[config.mk]
export PLATFORM = ihp-sg13g2
export DESIGN_NAME = countdown_timer
export DESIGN_NICKNAME = d
export VERILOG_FILES = /design/src/rtl/countdown_timer.sv
export SDC_FILE = /design/constraint.sdc
export NUM_CORES = 1
export LEC_CHECK = 0
export BUFFER_PORTS_ARGS = -buffer_cell sg13g2_buf_1
export CORE_UTILIZATION = 48
export CTS_CLUSTER_SIZE = 5
export DETAILED_ROUTE_END_ITERATION = 7
export GPL_ROUTABILITY_DRIVEN = 0
export PLACE_DENSITY_LB_ADDON = 0.08
export SYNTH_ARGS = -nofsm -noshare
export SYNTH_HDL_FRONTEND = slang
export SYNTH_SLANG_ARGS = --single-unit
[constraint.sdc]
create_clock -name clk -period 1.2 [get_ports clk]
set_input_delay 0.06 -clock clk [delete_from_list [all_inputs] [get_ports clk]]
set_output_delay 0.06 -clock clk [all_outputs]
set_load 0.01 [all_outputs]
[src/rtl/countdown_timer.sv]
// BCD MM:SS countdown timer: loads user digits, counts down once per tick,
// pulses done and drives a tick-timed alarm when the count reaches 00:00.
module countdown_timer #(
   parameter int MIN_TENS_MAX = 5,
   parameter int ALARM_TICKS  = 4
) (
   input  logic       clk,
   input  logic       reset,
   input  logic       tick,
   input  logic       set,
   input  logic [3:0] init_min_tens,
   input  logic [3:0] init_min_ones,
   input  logic [3:0] init_sec_tens,
   input  logic [3:0] init_sec_ones,
   input  logic       start_resume,
   input  logic       stop,
   output logic [3:0] min_tens,
   output logic [3:0] min_ones,
   output logic [3:0] sec_tens,
   output logic [3:0] sec_ones,
   output logic       running,
   output logic       expired,
   output logic       done,
   output logic       alarm
);

   typedef enum logic [1:0] {IDLE, RUN, PAUSE, EXPIRED} state_t;

   localparam int              CW         = $clog2(ALARM_TICKS + 1);
   localparam logic [CW-1:0]   ALARM_LAST = CW'(ALARM_TICKS - 1);
   localparam logic [3:0]      MT_MAX     = 4'(MIN_TENS_MAX);

   state_t        state_reg, state_next;
   logic [3:0]    min_tens_reg, min_tens_next;
   logic [3:0]    min_ones_reg, min_ones_next;
   logic [3:0]    sec_tens_reg, sec_tens_next;
   logic [3:0]    sec_ones_reg, sec_ones_next;
   logic          done_reg, done_next;
   logic          alarm_reg, alarm_next;
   logic [CW-1:0] alarm_cnt_reg, alarm_cnt_next;

   logic          is_zero, is_one;
   logic          borrow_so, borrow_st, borrow_mo;
   logic [3:0]    dec_mt, dec_mo, dec_st, dec_so;

   function automatic logic [3:0] clamp(input logic [3:0] v, input logic [3:0] lim);
      return (v > lim) ? lim : v;
   endfunction

   assign is_zero = (min_tens_reg == 4'd0) && (min_ones_reg == 4'd0) &&
                    (sec_tens_reg == 4'd0) && (sec_ones_reg == 4'd0);
   assign is_one  = (min_tens_reg == 4'd0) && (min_ones_reg == 4'd0) &&
                    (sec_tens_reg == 4'd0) && (sec_ones_reg == 4'd1);

   // Borrow ripples seconds-ones -> minutes-tens within a single edge.
   assign borrow_so = (sec_ones_reg == 4'd0);
   assign borrow_st = borrow_so && (sec_tens_reg == 4'd0);
   assign borrow_mo = borrow_st && (min_ones_reg == 4'd0);

   assign dec_so = borrow_so ? 4'd9 : sec_ones_reg - 4'd1;
   assign dec_st = !borrow_so ? sec_tens_reg :
                   (sec_tens_reg == 4'd0) ? 4'd5 : sec_tens_reg - 4'd1;
   assign dec_mo = !borrow_st ? min_ones_reg :
                   (min_ones_reg == 4'd0) ? 4'd9 : min_ones_reg - 4'd1;
   assign dec_mt = borrow_mo ? min_tens_reg - 4'd1 : min_tens_reg;

   always_ff @(posedge clk or negedge reset) begin
      if (!reset) begin
         state_reg     <= IDLE;
         min_tens_reg  <= 4'd0;
         min_ones_reg  <= 4'd0;
         sec_tens_reg  <= 4'd0;
         sec_ones_reg  <= 4'd0;
         done_reg      <= 1'b0;
         alarm_reg     <= 1'b0;
         alarm_cnt_reg <= '0;
      end else begin
         state_reg     <= state_next;
         min_tens_reg  <= min_tens_next;
         min_ones_reg  <= min_ones_next;
         sec_tens_reg  <= sec_tens_next;
         sec_ones_reg  <= sec_ones_next;
         done_reg      <= done_next;
         alarm_reg     <= alarm_next;
         alarm_cnt_reg <= alarm_cnt_next;
      end
   end

   always_comb begin
      state_next     = state_reg;
      min_tens_next  = min_tens_reg;
      min_ones_next  = min_ones_reg;
      sec_tens_next  = sec_tens_reg;
      sec_ones_next  = sec_ones_reg;
      done_next      = 1'b0;
      alarm_next     = alarm_reg;
      alarm_cnt_next = alarm_cnt_reg;

      if (set) begin
         state_next     = IDLE;
         min_tens_next  = clamp(init_min_tens, MT_MAX);
         min_ones_next  = clamp(init_min_ones, 4'd9);
         sec_tens_next  = clamp(init_sec_tens, 4'd5);
         sec_ones_next  = clamp(init_sec_ones, 4'd9);
         alarm_next     = 1'b0;
         alarm_cnt_next = '0;
      end else begin
         case (state_reg)
            IDLE: begin
               if (!stop && start_resume && !is_zero)
                  state_next = RUN;
            end
            RUN: begin
               if (stop) begin
                  state_next = PAUSE;
               end else if (tick && !is_zero) begin
                  min_tens_next = dec_mt;
                  min_ones_next = dec_mo;
                  sec_tens_next = dec_st;
                  sec_ones_next = dec_so;
                  if (is_one) begin
                     state_next     = EXPIRED;
                     done_next      = 1'b1;
                     alarm_next     = 1'b1;
                     alarm_cnt_next = '0;
                  end
               end
            end
            PAUSE: begin
               if (!stop && start_resume)
                  state_next = RUN;
            end
            EXPIRED: begin
               // stop acknowledges the alarm; otherwise count ticks until it times out.
               if (stop) begin
                  state_next     = IDLE;
                  alarm_next     = 1'b0;
                  alarm_cnt_next = '0;
               end else if (tick && alarm_reg) begin
                  alarm_cnt_next = alarm_cnt_reg + 1'b1;
                  if (alarm_cnt_reg == ALARM_LAST)
                     alarm_next = 1'b0;
               end
            end
            default: state_next = IDLE;
         endcase
      end
   end

   always_comb begin
      running  = (state_reg == RUN);
      expired  = (state_reg == EXPIRED);
      done     = done_reg;
      alarm    = alarm_reg;
      min_tens = min_tens_reg;
      min_ones = min_ones_reg;
      sec_tens = sec_tens_reg;
      sec_ones = sec_ones_reg;
   end

endmodule

==> results.yml, run 1 <==
status:
  status: "completed"
die:
  nWellTaps: 0
  die_y_um: 108
  dieWidth_um: 108
  start_util_pct: 51.6
  core_mm2: 0.00490
  ios: 42
  die_area_mm2: 0.0116
  rows: 18
final_layout:
  fin_area_mm2: 0.00324
  nets: 269
  fillers: 261
  layout_commonest_cell: "buf_1"
  final_cell_mix: "buf_1 (77), o21ai_1 (19), dfrbpq_1 (18)"
  area_delta_synth_final_pct: 28.1
  drive_gt1_share_pct: 11.7
  antenna_cells: 0
  fin_util_pct: 66.1
sta:
  final.min_clock_period_ps: 1150
  slew_violations: 0
  fin_tns_setup_ps: 0
  drv_fanout: 0
  hold_violations: 0
  timing.hold.ws_ps: 48.8
  fin_crit_sh_pct: 96.2
  max_slew_margin_pct: 90.9
  fmax_mhz: 867
  setup_viol: 0
  rsz0062_at_grt: "yes"
  worst_slew_pin_slew_ps: 227
  clock_skew_ps: 5.15
clocking:
  clock_path_buffers: 2
  cts-hold-fix-buffers: 0
  cts_buffers: 5
  htree_levels: 2
  path_clk_slew_ps: 50
  clock-sinks: 23
  insertion_delay_ps: 190
  cts_tree: "built"
  cts-root-buf: "buf_4"
setup_path:
  start_kind: "flop"
  path_class: "flop to flop"
  path_max_fanout: 4
  required_ps: 1280
  cp.arrival_ps: 1230
  crit_path_end_kind: "flop"
grt:
  grt_antenna_before_repair: 0
  grt_pass1_vias: 1410
  grt_pass1_wl_mm: 8.72
  grtUsageTotal_pct: 6.97
  grt_max_degree: 9
  overflow: 0
place:
  dp_hpwl_mm: 4.52
  placed_area_mm2: 0.00303
  port_buffers: 41
pwr:
  power_density_mw_per_mm2: 507
  pwr-share-clk_pct: 20.4
  seqPwrFrac_pct: 66.8
  peakVddDrop_mv: 4.77
  internal_power_w: 0.00133
  power_w: 0.00164
  p_switching_w: 0.000314
  switching_share_pct: 19.2
  leakage_nw: 117
  p_comb_share_pct: 12.8
routing:
  drtAntennaViolNets: 0
  wl_metal3_mm: 2.20
  firstDrtPassIters: 4
  route.metal4.wl_um: 107
  wl_mm: 5.52
  metal2_length_mm: 3.21
  wl_per_cell_um: 22.4
  routed-via-count: 1430
  drc: 0
  top_layer: "Metal4"
  drt_iter0_drc: 98
  via_per_inst: 5.79
synthesis:
  ys_seq_elements: 23
  synth_top_area_share_pct: 44.6
  synth.yosys.seq_area_share_pct: 44.6
  yosysTopAreaCell: "dfrbpq_1"
  syn_inst: 163
  synthTopCellsByArea: "dfrbpq_1 (45%), o21ai_1 (6.8%), a21oi_1 (6.1%)"
  syn_avg_cell_area_um2: 15.5
  yosysWarnings: 1
  syn-cell-area_mm2: 0.00253
  ys_types: 30
  synth_fp_nets: 185
job:
  drv_cap: 0
worst_hold_path:
  hold_class: "primary input to flop"
## cell type report
cell class                 count  area (um2)  area share, %
timing repair buffer          81         602           18.6
inverter                      11        59.9           1.85
clock buffer                   6        79.8           2.47
multi-input combinational    125        1350           41.8
clock inverter                 1        5.44          0.168
sequential                    23        1140           35.1
## worst max-delay path, stage by stage (launching register included)
cell and delay [ps]:
dfrbpq_2 200, or4_1 240, buf_2 100, nor4_2 170, mux2_1 210, mux2_1 110
## cells in the mapped netlist, drive strengths merged
master	number
and2	3
xnor2	4
nor2b	7
a22oi	4
or4	4
or2	2
nor4	12
buf	4
xor2	1
nand2b	3
dfrbpq	23
nand3	3
inv	11
and3	1
mux2	5
and4	1
nor2	11
nand3b	1
a221oi	1
nor3	7
nand2	14
o21ai	19
a21o	2
nand4	3
a21oi	17
## worst paths after layout
| path | start | slack (ps) | to | cells past startpoint |
|---|---|---|---|---|
| hold reg to reg | alarm_cnt_reg[1]$_DFFE_PN0P_ | 310 | alarm_cnt_reg[1]$_DFFE_PN0P_ | 2 |
| max in group asynchronous | reset | 740 | alarm$_DFFE_PN0P_ | 2 |
| setup reg to reg | sec_tens[2]$_DFFE_PN0P_ | 50 | min_ones[2]$_DFFE_PN0P_ | 5 |
| min in group asynchronous | reset | 160 | min_tens[2]$_DFFE_PN0P_ | 1 |
| hold / removal | init_sec_ones[2] | 50 | sec_ones[2]$_DFFE_PN0P_ | 3 |
| setup / recovery | sec_tens[2]$_DFFE_PN0P_ | 50 | min_ones[2]$_DFFE_PN0P_ | 5 |
## timing repair
item	4_1_cts	5_1_grt
pin swaps	0	10
gates resized for setup	1	13
endpoints found under the setup margin	4	16
endpoints found under the hold margin	0	0
setup buffers	0	7
## logic make-up (layout without fill, tap and decap cells)
family          count (synthesis)  in the layout  share of synthesized area [%]
simple gates                   72             72                           28.6
xor+xnor                        5              5                           2.87
compound gates                 43             43                           16.2
mux                             5              5                           3.59
buf+inv                        15             99                           4.16
flops                          23             23                           44.6
## routing by layer
layer   up-vias  GRT usage [%]
Metal1      780              -
Metal2      625           19.1
Metal3       25           9.70
Metal4        0          0.256
Metal5        -              0
## power groups by stage
stage                     combinational [W]  clock (W)  sequential (W)
after floorplan                   0.0000847          0         0.00112
after global placement             0.000197          0         0.00110
after detailed placement           0.000201          0         0.00110
after CTS                          0.000203   0.000346         0.00109
after global routing               0.000236   0.000371         0.00110
final                              0.000210   0.000335         0.00110
## metrics by stage
step | std cells | worst slack, ps
floorplan | 163 | -67.1
global placement | 233 | 35.9
detailed placement | 233 | -2.28
CTS | 240 | 14.6
global route | 247 | -35.1
finish | 247 | 46.0
No activity file was read; power rests on OpenSTA's default activity.
==> run 2, diff against run 1 <==
SETUP_SLACK_MARGIN = 0.4   (was default)
==> run 2 against run 1 <==
  * Register-to-register slack got worse by 40 ps
  * Power rose by 2.9%
  * Sequential share of layout area fell by 2.1 points
  * Non-clock buffer count rose by 15
  * First-iteration DRC count fell by 15%
  * Clock-buffer cell count rose by 1
  * Worst setup slack got worse by 45 ps
  * Final cell count rose by 6.5%
  * Routed wire length rose by 15%
  * Cell area rose by 7.8%
==> results.yml, run 2 (synthesized netlist as in run 1, its figures left out) <==
status:
  status: "completed"
final_layout:
  layout_commonest_cell: "buf_1"
  final_cell_mix: "buf_1 (85), o21ai_1 (19), a21oi_1 (13), dfrbpq_2 (13)"
  antenna_cells: 0
  nets: 284
  drive_gt1_share_pct: 21.7
  fin_util_pct: 71.3
  area_delta_synth_final_pct: 38.1
routing:
  via_per_inst: 6.04
  wl_per_cell_um: 24.1
  routed-via-count: 1588
  firstDrtPassIters: 4
  drtAntennaViolNets: 0
  wl_mm: 6.34
  drc: 0
  drt_iter0_drc: 83
worst_hold_path:
  hold_depth: 3
  hold_path_end: "sec_ones[2]$_DFFE_PN0P_"
  hold_class: "primary input to flop"
  worstHoldStart: "init_sec_ones[2]"
die:
  nWellTaps: 0
  ios: 42
  dieWidth_um: 108
  start_util_pct: 51.6
  die_y_um: 108
  core_mm2: 0.00490
  die_area_mm2: 0.0116
  rows: 18
clocking:
  cts-root-buf: "buf_4"
  clock_path_buffers: 2
  insertion_delay_ps: 190
  cts_buffers: 5
  htree_levels: 2
  cts_tree: "built"
  clock-sinks: 23
  cts-hold-fix-buffers: 0
  path_clk_slew_ps: 50
sta:
  worst_slew_pin_slew_ps: 243
  fmax_mhz: 834
  slew_violations: 0
  clock_skew_ps: 4.21
  setup_viol: 0
  fin_crit_sh_pct: 99.9
  hold_violations: 0
  rsz0062_at_grt: "yes"
  final.min_clock_period_ps: 1200
  fin_tns_setup_ps: 0
  max_slew_margin_pct: 90.3
  drv_fanout: 0
grt:
  overflow: 0
  grt_max_degree: 9
  grtUsageTotal_pct: 7.32
  grt_pass1_wl_mm: 9.23
  grt_antenna_before_repair: 0
  grt_pass1_vias: 1512
setup_path:
  rrSetupSlack_ps: 1
  worstReg2RegStart: "sec_ones[3]$_DFFE_PN0P_"
  worstReg2RegEnd: "min_ones[0]$_DFFE_PN0P_"
  path_class: "flop to flop"
  path_max_fanout: 3
  r2r_cells: 8
  start_kind: "flop"
  cp.arrival_ps: 1260
  required_ps: 1270
  crit_path_end_kind: "flop"
job:
  drv_cap: 0
place:
  port_buffers: 41
  dp_hpwl_mm: 4.52
pwr:
  power_density_mw_per_mm2: 484
  peakVddDrop_mv: 4.04
  leakage_nw: 106
==> run 2: report_power, final <==
part	internal [W]	switching, W
combinational	0.0000996	0.000131
sequential	0.00108	0.0000298
clock	0.000175	0.000175
total	0.00135	0.000336
==> run 2: critical path: stages, from the launching register on <==
cell      delay, ps
dfrbpq_2        190
nor4_2          160
buf_2           120
nand4_1         180
buf_1           120
buf_2            80
nor3_2           90
a21oi_2          40
a22oi_1          80
==> run 2: layout make-up <==
type                       count  area (um2)
multi-input combinational    125        1420
fill                         244        1410
sequential                    23        1150
timing repair buffer          96         769
clock buffer                   7        87.1
inverter                      11        61.7
clock inverter                 1        5.44
==> run 2: worst max path at each step <==
stage	start	to	slack (ps)	cells past startpoint
final	sec_ones[3]$_DFFE_PN0P_	min_ones[0]$_DFFE_PN0P_	1	8
after global routing	min_tens[3]$_DFFE_PN0P_	state_reg[1]$_DFFE_PN0P_	-140	6
after CTS	sec_tens[1]$_DFFE_PN0P_	min_ones[1]$_DFFE_PN0P_	30	5
after detailed placement	sec_ones[3]$_DFFE_PN0P_	min_tens[1]$_DFFE_PN0P_	30	6
after global placement	min_tens[0]$_DFFE_PN0P_	alarm_cnt_reg[1]$_DFFE_PN0P_	30	5
after floorplan	sec_ones[1]$_DFFE_PN0P_	min_ones[2]$_DFFE_PN0P_	-70	5
==> run 2: metal layers <==
| layer | up-vias | global-route usage (%) | wire, um |
|---|---|---|---|
| Metal1 | 804 | - | - |
| Metal2 | 731 | 18.8 | 3280 |
| Metal3 | 53 | 11.3 | 2750 |
| Metal4 | 0 | 0.170 | 303 |
| Metal5 | - | 0 | 0 |
==> run 2: timing repair <==
action / CTS / global route
gates resized for setup: 20 / 14
pin swaps: 14 / 16
setup buffers: 14 / 15
endpoints found under the setup margin: 25 / 25
==> run 2: stage by stage <==
step	cell area (um2)	hold slack [ps]	worst slack [ps]	total power, W	std cells
after floorplan	2580	156	-67.1	0.00122	163
after global placement	3020	235	30.0	0.00130	226
after detailed placement	3020	243	30.7	0.00131	226
after global routing	3490	49.5	-143	0.00176	263
after CTS	3310	35.7	32.9	0.00168	248
final	3490	52.5	1.17	0.00169	263
==> run 3, diff against run 2 <==
HOLD_SLACK_MARGIN = 0.15   (was default)
PLACE_DENSITY = 0.77   (was default)
PLACE_DENSITY_LB_ADDON = default   (was 0.08)
==> run 3 against run 2 <==
  * The flow now finishes with violations (negative setup slack)
  * Register-to-register slack got worse by 20 ps
  * Sequential share of layout area shrank 3.8 points
  * Worst setup slack worse by 17 ps
  * Hold slack gained 140 ps
  * Via count up 13%
  * Final cell count grew 9.5%
  * Cell area increased by 13%
  * Flip-flop and latch count is the same
  * Clock-buffer cell count unchanged
  * Maximum frequency down 1.4%
  * Combinational power increased by 29%
  * Utilization up 9.2 points
  * Critical endpoint is now sec_tens[1]$_DFFE_PN0P_
==> results.yml, run 3 (synthesized netlist as in run 1, its figures left out) <==
status:
  status: "complete, but fails checks"
  violations: "negative setup slack"
final_layout:
  drive_gt1_share_pct: 23.6
  layout_commonest_cell: "buf_1"
  antenna_cells: 0
  final_cell_mix: "buf_1 (82), o21ai_1 (19), dlygate4sd3_1 (19)"
  area_delta_synth_final_pct: 55.9
  nets: 309
  fin_area_mm2: 0.00394
  fin_util_pct: 80.4
sta:
  rsz0062_at_grt: "yes"
  fin_crit_sh_pct: 101
  drv_fanout: 0
  slew_violations: 0
  worst_slew_pin_slew_ps: 242
  fmax_mhz: 822
  hold_violations: 0
  setup_viol: 2
  setup_slack_ps: -16.0
  timing.hold.ws_ps: 191
  clock_skew_ps: 10.0
  max_slew_margin_pct: 90.3
  final.min_clock_period_ps: 1220
setup_path:
  cp.arrival_ps: 1260
  path_class: "flop to flop"
  cpMaxStageDelayCell: "dfrbpq_2"
  path_cells: "nor4_2, nand3_1, buf_2, buf_8, a22oi_1, o21ai_1, a221oi_1"
  required_ps: 1240
  cpPeakStageDelay_ps: 200
  path_max_fanout: 6
  start_kind: "flop"
  crit_path_end_kind: "flop"
pwr:
  leakage_nw: 93.0
  power_w: 0.00176
  power_density_mw_per_mm2: 448
  peakVddDrop_mv: 5.83
grt:
  overflow: 0
  grt_antenna_before_repair: 0
  grt_max_degree: 9
  grtUsageTotal_pct: 8.82
  grt_pass1_wl_mm: 10.9
  grt_pass1_vias: 1656
routing:
  wl_per_cell_um: 26.6
  wl_mm: 7.65
  route.metal4.wl_um: 986
  via_per_inst: 6.25
  routed-via-count: 1799
  wl_metal3_mm: 2.84
  drt_iter0_drc: 237
  metal2_length_mm: 3.82
  drtAntennaViolNets: 0
  firstDrtPassIters: 4
  drc: 0
clocking:
  cts-root-buf: "buf_4"
  clock_path_buffers: 2
  clock-sinks: 23
  path_clk_slew_ps: 50
  htree_levels: 2
  cts_buffers: 5
  insertion_delay_ps: 200
  cts_tree: "built"
place:
  post-place-ws_ps: -35.8
  port_buffers: 41
  placed_area_mm2: 0.00302
  dp_hpwl_mm: 4.64
die:
  ios: 42
  die_y_um: 108
  nWellTaps: 0
  dieWidth_um: 108
  core_mm2: 0.00490
  rows: 18
  start_util_pct: 51.6
  die_area_mm2: 0.0116
job:
  drv_cap: 0
worst_hold_path:
  hold_class: "primary input to flop"
## run 3: per-stage QoR
step / instances / setup TNS [ps]
after CTS: 273 / 0
after global routing: 288 / -823
after detailed placement: 225 / -35.8
after global placement: 225 / 0
final: 288 / -16.1
after floorplan: 163 / -67.1
## run 3: what timing repair did
action,CTS,global route
pin swaps,16,13
hold buffers,19,0
resized for setup,22,24
endpoints found under the hold margin,19,0
setup buffers,21,15
endpoints found under the setup margin,25,26
## run 3: final cells by class
class | instances | area (um2)
clock buffer | 7 | 87.1
clock inverter | 1 | 5.44
fill | 190 | 958
inverter | 11 | 65.3
multi-input combinational | 125 | 1430
sequential | 23 | 1150
timing repair buffer | 121 | 1210
## run 3: report_power, final
part | internal (W) | switching, W | total [W]
sequential | 0.00108 | 0.0000265 | 0.00110
clock | 0.000175 | 0.000187 | 0.000362
combinational | 0.000148 | 0.000152 | 0.000299
total | 0.00140 | 0.000365 | 0.00176
## run 3: metal layers
layer | vias to the layer above | track usage (%) | share of wire (%)
Metal5 | - | 0 | 0
Metal4 | 0 | 0.809 | 13
Metal3 | 122 | 11.8 | 37
Metal2 | 813 | 24.3 | 50
Metal1 | 864 | - | -
## run 3: final timing paths
path | startpoint | end | slack [ps] | depth (start not counted)
worst max-delay path | sec_ones[3]$_DFFE_PN0P_ | sec_tens[1]$_DFFE_PN0P_ | -20 | 7
min in group asynchronous | reset | sec_tens[0]$_DFFE_PN0P_ | 220 | 2
max in group asynchronous | reset | min_ones[1]$_DFFE_PN0P_ | 660 | 2
worst min-delay path | start_resume | state_reg[1]$_DFFE_PN0P_ | 190 | 4
worst max register to register | sec_ones[3]$_DFFE_PN0P_ | sec_tens[1]$_DFFE_PN0P_ | -20 | 7
worst min register to register | alarm_cnt_reg[2]$_DFFE_PN0P_ | alarm_cnt_reg[2]$_DFFE_PN0P_ | 320 | 2
## run 3: worst max-delay path, delay by kind of cell (launching register included)
| kind | cells | cell delay, ps |
|---|---|---|
| flip-flops | 1 | 200 |
| AND/OR/NAND/NOR | 2 | 290 |
| buffers and inverters | 2 | 190 |
| AO/OA/AOI/OAI | 3 | 380 |
